$ cat src/rtl/switch_event_capture_pkg.sv
// Shared types and default sizing for the switch event capture block.
package switch_event_capture_pkg;

  localparam int DEF_NUM_SW       = 18;
  localparam int DEF_TICK_DIV     = 50000;
  localparam int DEF_STABLE_TICKS = 4;
  localparam int DEF_FIFO_DEPTH   = 4;
  localparam int IDX_W            = 5;

  typedef struct packed {
    logic [IDX_W-1:0] index;
    logic             level;
  } sw_event_t;

endpackage

$ cat src/rtl/switch_event_capture_event_fifo.sv
// Registered event queue; pointers carry one extra wrap bit to tell full from empty.
module event_fifo
  import switch_event_capture_pkg::*;
#(
  parameter int DEPTH = DEF_FIFO_DEPTH,
  parameter int CNT_W = $clog2(DEPTH) + 1
) (
  input  logic             clk,
  input  logic             rst,
  input  logic             push,
  input  sw_event_t        push_data,
  input  logic             pop,
  output logic             full,
  output logic             valid,
  output sw_event_t        head,
  output logic [CNT_W-1:0] count
);

  localparam int AW = $clog2(DEPTH);

  logic [AW:0] wr_ptr;
  logic [AW:0] rd_ptr;
  sw_event_t   mem [DEPTH];
  logic        do_push;
  logic        do_pop;

  assign count   = wr_ptr - rd_ptr;
  assign valid   = (wr_ptr != rd_ptr);
  assign full    = (wr_ptr[AW] != rd_ptr[AW]) && (wr_ptr[AW-1:0] == rd_ptr[AW-1:0]);
  assign do_pop  = pop && valid;
  assign do_push = push && (!full || do_pop);

  // Head is forced to zero when empty so stale storage never reaches the outputs.
  assign head = valid ? mem[rd_ptr[AW-1:0]] : '0;

  always_ff @(posedge clk or posedge rst) begin
    if (rst) begin
      wr_ptr <= '0;
      rd_ptr <= '0;
    end else begin
      if (do_push) wr_ptr <= wr_ptr + 1'b1;
      if (do_pop)  rd_ptr <= rd_ptr + 1'b1;
    end
  end

  always_ff @(posedge clk) begin
    if (do_push) mem[wr_ptr[AW-1:0]] <= push_data;
  end

endmodule

$ cat src/rtl/switch_event_capture.sv
// Debounces slide switches on a slow tick and queues one event per stable change.
module switch_event_capture
  import switch_event_capture_pkg::*;
#(
  parameter int NUM_SW       = DEF_NUM_SW,
  parameter int TICK_DIV     = DEF_TICK_DIV,
  parameter int STABLE_TICKS = DEF_STABLE_TICKS,
  parameter int FIFO_DEPTH   = DEF_FIFO_DEPTH
) (
  input  logic              CLOCK_50_I,
  input  logic              RESET_I,
  input  logic [NUM_SW-1:0] SWITCH_I,
  output logic [NUM_SW-1:0] SWITCH_STABLE_O,
  output logic              EVENT_VALID_O,
  input  logic              EVENT_READY_I,
  output logic [4:0]        EVENT_INDEX_O,
  output logic              EVENT_LEVEL_O,
  output logic [2:0]        EVENT_COUNT_O
);

  localparam int TW  = (TICK_DIV > 1) ? $clog2(TICK_DIV) : 1;
  localparam int CW  = $clog2(STABLE_TICKS + 1);
  localparam int FCW = $clog2(FIFO_DEPTH) + 1;

  logic [NUM_SW-1:0] sw_p0, sw_p1;
  logic [TW-1:0]     tick_cnt;
  logic              tick;
  logic [NUM_SW-1:0] stable, stable_nxt;
  logic [CW-1:0]     db_cnt  [NUM_SW];
  logic [CW-1:0]     cnt_nxt [NUM_SW];
  logic [NUM_SW-1:0] pending, pend_set, grant_oh;
  logic [IDX_W-1:0]  grant_idx;
  logic              grant_lvl;
  logic              push, fifo_full, fifo_valid;
  sw_event_t         head;
  logic [FCW-1:0]    fifo_count;

  // Stage p0/p1: two-flop synchronizer on the raw switch levels
  always_ff @(posedge CLOCK_50_I or posedge RESET_I) begin
    if (RESET_I) begin
      sw_p0 <= '0;
      sw_p1 <= '0;
    end else begin
      sw_p0 <= SWITCH_I;
      sw_p1 <= sw_p0;
    end
  end

  assign tick = (tick_cnt == TW'(TICK_DIV - 1));

  always_ff @(posedge CLOCK_50_I or posedge RESET_I) begin
    if (RESET_I)   tick_cnt <= '0;
    else if (tick) tick_cnt <= '0;
    else           tick_cnt <= tick_cnt + 1'b1;
  end

  always_comb begin
    stable_nxt = stable;
    pend_set   = '0;
    for (int i = 0; i < NUM_SW; i++) begin
      cnt_nxt[i] = db_cnt[i];
      if (tick) begin
        if (sw_p1[i] != stable[i]) begin
          if (db_cnt[i] == CW'(STABLE_TICKS - 1)) begin
            stable_nxt[i] = ~stable[i];
            cnt_nxt[i]    = '0;
            pend_set[i]   = 1'b1;
          end else begin
            cnt_nxt[i] = db_cnt[i] + 1'b1;
          end
        end else begin
          cnt_nxt[i] = '0;
        end
      end
    end
  end

  // Lowest index wins; the level is read at push time so repeated toggles collapse.
  always_comb begin
    grant_idx = '0;
    grant_lvl = 1'b0;
    grant_oh  = '0;
    for (int i = NUM_SW - 1; i >= 0; i--) begin
      if (pending[i]) begin
        grant_idx   = IDX_W'(i);
        grant_lvl   = stable[i];
        grant_oh    = '0;
        grant_oh[i] = 1'b1;
      end
    end
  end

  assign push = (|pending) && (!fifo_full || (fifo_valid && EVENT_READY_I));

  always_ff @(posedge CLOCK_50_I or posedge RESET_I) begin
    if (RESET_I) begin
      stable  <= '0;
      pending <= '0;
      for (int i = 0; i < NUM_SW; i++) db_cnt[i] <= '0;
    end else begin
      stable  <= stable_nxt;
      pending <= (pending & ~(push ? grant_oh : '0)) | pend_set;
      for (int i = 0; i < NUM_SW; i++) db_cnt[i] <= cnt_nxt[i];
    end
  end

  event_fifo #(
    .DEPTH (FIFO_DEPTH),
    .CNT_W (FCW)
  ) u_fifo (
    .clk       (CLOCK_50_I),
    .rst       (RESET_I),
    .push      (push),
    .push_data ('{index: grant_idx, level: grant_lvl}),
    .pop       (EVENT_READY_I),
    .full      (fifo_full),
    .valid     (fifo_valid),
    .head      (head),
    .count     (fifo_count)
  );

  assign SWITCH_STABLE_O = stable;
  assign EVENT_VALID_O   = fifo_valid;
  assign EVENT_INDEX_O   = head.index;
  assign EVENT_LEVEL_O   = head.level;
  assign EVENT_COUNT_O   = 3'(fifo_count);

endmodule
$ cat config.mk
export PLATFORM = ihp-sg13g2
export DESIGN_NAME = switch_event_capture
export DESIGN_NICKNAME = d
export VERILOG_FILES = /design/src/rtl/switch_event_capture_pkg.sv /design/src/rtl/switch_event_capture_event_fifo.sv /design/src/rtl/switch_event_capture.sv
export SDC_FILE = /design/constraint.sdc
export NUM_CORES = 1
export LEC_CHECK = 0
export BUFFER_PORTS_ARGS = -buffer_cell sg13g2_buf_2
export CAP_MARGIN = 30
export CORE_ASPECT_RATIO = 1.75
export CORE_MARGIN = 20
export CORE_UTILIZATION = 35
export CTS_CLUSTER_SIZE = 5
export DETAILED_ROUTE_END_ITERATION = 8
export GPL_ROUTABILITY_DRIVEN = 1
export PLACE_DENSITY_LB_ADDON = 0.2
export SYNTH_ARGS = -nofsm -noshare
export SYNTH_HDL_FRONTEND = slang
export SYNTH_SLANG_ARGS = --single-unit
$ cat constraint.sdc
create_clock -name CLOCK_50_I -period 8.02 [get_ports CLOCK_50_I]
set_input_delay 0.401 -clock CLOCK_50_I [delete_from_list [all_inputs] [get_ports CLOCK_50_I]]
set_output_delay 0.401 -clock CLOCK_50_I [all_outputs]
set_load 0.01 [all_outputs]
==> flow_metrics.py <==
metrics = {
    "sta": {
        "grt_setup_unrepaired": "no",
        "setup-tns-final_ns": 0,
        "max_clock_freq_ghz": 0.440,
        "setup_violations": 0,
        "final.period_utilization_pct": 28.4,
        "fin_crit_ns": 2.28,
        "fin_skew_ns": 0.0115,
        "drv_fanout": 1,
        "timing_hold_violations_final": 0,
        "timing_max_transition_violations_final": 0,
        "max_slew.worst_pin.slew_ns": 0.825,
        "timing.slew.headroom_pct": 67.1,
    },
    "global_route": {
        "grt.overflow.total": 0,
        "grt_first_pass_wirelength_um": 37600,
        "grt_usage_pct": 5.58,
        "via_count_of_the_first_global_routing_pass": 5517,
        "grt_max_degree": 17,
        "antenna_violations_before_repair": 0,
    },
    "yosys": {
        "yosys_register_bits": 172,
        "synth_comb_area_leader": "simple AND/OR/NAND/NOR gates",
        "syn-instance-count": 705,
        "synthXorXnorAreaFrac_pct": 6.86,
        "post_synth.cell_area_avg_um2": 20.4,
        "synth-main-ff-cell": "sg13g2_dfrbpq_1",
        "synth_largest_type_area_fraction_pct": 58.6,
        "complex_gate_fraction_of_the_synthesized_area_pct": 9.20,
        "synth.yosys.seq_area_share_pct": 58.6,
        "post_synth_and_or_nand_nor_area_fraction_pct": 16.3,
        "yosysMostFrequentCell": "sg13g2_dfrbpq_1",
        "synth.cell_area_um2": 14400,
        "synthDominantAreaCellType": "sg13g2_dfrbpq_1",
        "synth_common_cells": "sg13g2_dfrbpq_1 (172), sg13g2_o21ai_1 (76), sg13g2_nand2_1 (72)",
        "netlist_top_cells_area": "sg13g2_dfrbpq_1 (59%), sg13g2_o21ai_1 (4.8%), sg13g2_xor2_1 (3.7%), sg13g2_nand2_1 (3.6%), sg13g2_xnor2_1 (3.1%)",
        "yosys_warnings": 1,
        "ys_types": 34,
        "muxShareOfSynthArea_pct": 4.61,
    },
    "critical_path": {
        "timing.critical_path.slowest_stage_cell": "sg13g2_nand4_1",
        "max_stage_delay_ns": 0.34,
        "crit_path_end_kind": "flip-flop",
        "critical_path.cell_chain": "nand4_1, nor2_2, nand3_1, buf_1, buf_1, buf_1, buf_1, buf_1, buf_1, o21ai_1, o21ai_1",
        "critical_path_required_ns": 8.27,
        "critical_path.top_delay_family": "buffers and inverters",
        "path_max_fanout": 8,
        "worst-endpoint-arrival_ns": 2.52,
        "timing.critical_path.buf_inv": 6,
        "startpoint_type": "flip-flop",
        "worst-setup-path-type": "flip-flop to flip-flop",
        "critPathMostFrequentCell": "sg13g2_buf_1",
    },
    "die": {
        "effective_utilization_at_floorplan_pct": 35.6,
        "floorplan.tapcells": 0,
        "chipWidth_um": 193,
        "floorplan.rows": 70,
        "die-area_um2": 59600,
        "coreArea_um2": 40400,
        "floorplan.die.height_um": 308,
        "total_i_o_pin_count": 49,
    },
    "clocking": {
        "cts_htree_levels": 5,
        "clk_pin_slew_worst_paths_ns": 0.03,
        "cts-buffers-inserted": 49,
        "max-clock-path-buffers": 3,
        "total_setup_buffers_inserted_after_cts": 0,
        "worst_skew_pair.late_latency_ns": 0.38,
        "post_cts_resize_count": 0,
        "clock-sinks": 172,
        "cts_tree": "built",
        "hold_buffers": 0,
        "ctsRootBufferMaster": "sg13g2_buf_8",
    },
    "outcome": {
        "status": "complete, but fails checks",
        "failed_checks": "fanout limit",
    },
    "route": {
        "totalWireLength_um": 24100,
        "viasPerCell": 6.33,
        "ant_nets": 0,
        "detail_route.first_pass.iterations": 4,
        "via_count": 5332,
        "post_drt_wl_per_cell_um": 28.6,
        "post-route-drc-count": 0,
        "drt_iter0_markers": 228,
    },
    "power_and_ir_drop": {
        "power_per_cell_area_nw_per_um2": 147,
        "leakage_nw": 1600,
        "ir_drop_v": 0.00409,
    },
    "cells_and_area": {
        "areaGrowthSynthToFinish_pct": 13.5,
        "antenna_cells_inserted": 0,
        "drive_gt1_share_pct": 14.4,
        "final_cells": 842,
        "post-route-util_pct": 40.4,
        "nets": 853,
    },
    "flow_run": {
        "maxCapViolations": 0,
    },
    "placement": {
        "half_perimeter_wire_length_after_placement_um": 18200,
        "placed_cells_incl_taps": 781,
        "placement.io_buffers": 48,
        "gp_congestion": 0.482,
    },
    "worst_hold_path": {
        "hold_class": "input pin to flip-flop",
    },
}
==> where the power goes <==
group	internal [W]	switching, W	total [W]
Combinational	0.000135	0.000122	0.000256
Sequential	0.00124	0.0000329	0.00127
Clock	0.000596	0.000279	0.000877
Total	0.00197	0.000434	0.00241
==> state kept, by name (all words and copies together), names as in the netlist <==
register / cells
SWITCH_STABLE_O: 18
db_cnt: 54
pending: 18
sw_p0: 18
sw_p1: 18
tick_cnt: 16
u_fifo.mem: 24
u_fifo.rd_ptr: 3
u_fifo.wr_ptr: 3
==> cell usage in the layout (no fill, tap or decap), types with 12 or more instances in the layout <==
cell / netlist / final
sg13g2_inv_1: 18 / 30
sg13g2_nand3_1: 14 / 14
sg13g2_nor2_1: 31 / 31
sg13g2_o21ai_1: 76 / 76
sg13g2_a21oi_1: 30 / 30
sg13g2_nand2b_1: 39 / 39
sg13g2_buf_16: 0 / 16
sg13g2_or2_1: 12 / 12
sg13g2_dfrbpq_1: 172 / 172
sg13g2_nor4_2: 17 / 17
sg13g2_mux2_1: 24 / 24
sg13g2_a21o_1: 16 / 16
sg13g2_nor2b_1: 21 / 21
sg13g2_xnor2_1: 31 / 31
sg13g2_buf_1: 5 / 41
sg13g2_buf_2: 8 / 48
sg13g2_xor2_1: 37 / 37
sg13g2_nand2_1: 72 / 72
sg13g2_tiehi: 1 / 24
sg13g2_buf_8: 10 / 33
==> final cells by class <==
| class | instances | area [um2] |
|---|---|---|
| repair buffers | 89 | 733 |
| inverters | 18 | 98.0 |
| fillers | 2455 | 24100 |
| flip-flops and latches | 172 | 8430 |
| tie cells | 24 | 174 |
| clock inverters | 12 | 65.3 |
| clock buffers | 49 | 1500 |
| multi-input cells | 478 | 5330 |
==> metal layers <==
layer	track usage, %	up-vias	wire length (um)
Metal1	-	2796	-
Metal2	15.7	2447	14600
Metal3	7.41	87	8910
Metal4	0.111	2	557
Metal5	0	-	27
==> stage by stage <==
step,total power [W],setup slack (ns),area (um2),hold slack (ns)
finish,0.00241,5.74,16300,0.113
global route,0.00249,5.49,16300,0.0644
CTS,0.00242,5.66,16300,0.0471
detailed placement,0.00154,5.72,14800,0.184
global placement,0.00154,5.83,14800,0.184
floorplan,0.00149,4.89,14600,0.184
==> worst paths after layout <==
kind                                       start                     end  slack, ns  cells after the start
max reg2reg                tick_cnt[0]$_DFF_PP0_   db_cnt[4]$_DFFE_PP0P_       5.74                     11
max                        tick_cnt[0]$_DFF_PP0_   db_cnt[4]$_DFFE_PP0P_       5.74                     11
min in group asynchronous                RESET_I   tick_cnt[4]$_DFF_PP0_       0.37                      2
min                                  SWITCH_I[4]      sw_p0[4]$_DFF_PP0_       0.11                      1
min reg2reg                   sw_p0[5]$_DFF_PP0_      sw_p1[5]$_DFF_PP0_       0.19                      0
max in group asynchronous                RESET_I  db_cnt[45]$_DFFE_PP0P_       6.42                      7
==> kinds of logic (layout without fill, tap and decap cells) <==
family | Yosys count | count (layout)
flops | 172 | 172
buf+inv | 54 | 168
xor+xnor | 68 | 68
simple gates | 247 | 247
compound gates | 133 | 133
other cells | 1 | 24
mux | 30 | 30
Power figures use the tool's default switching activity.
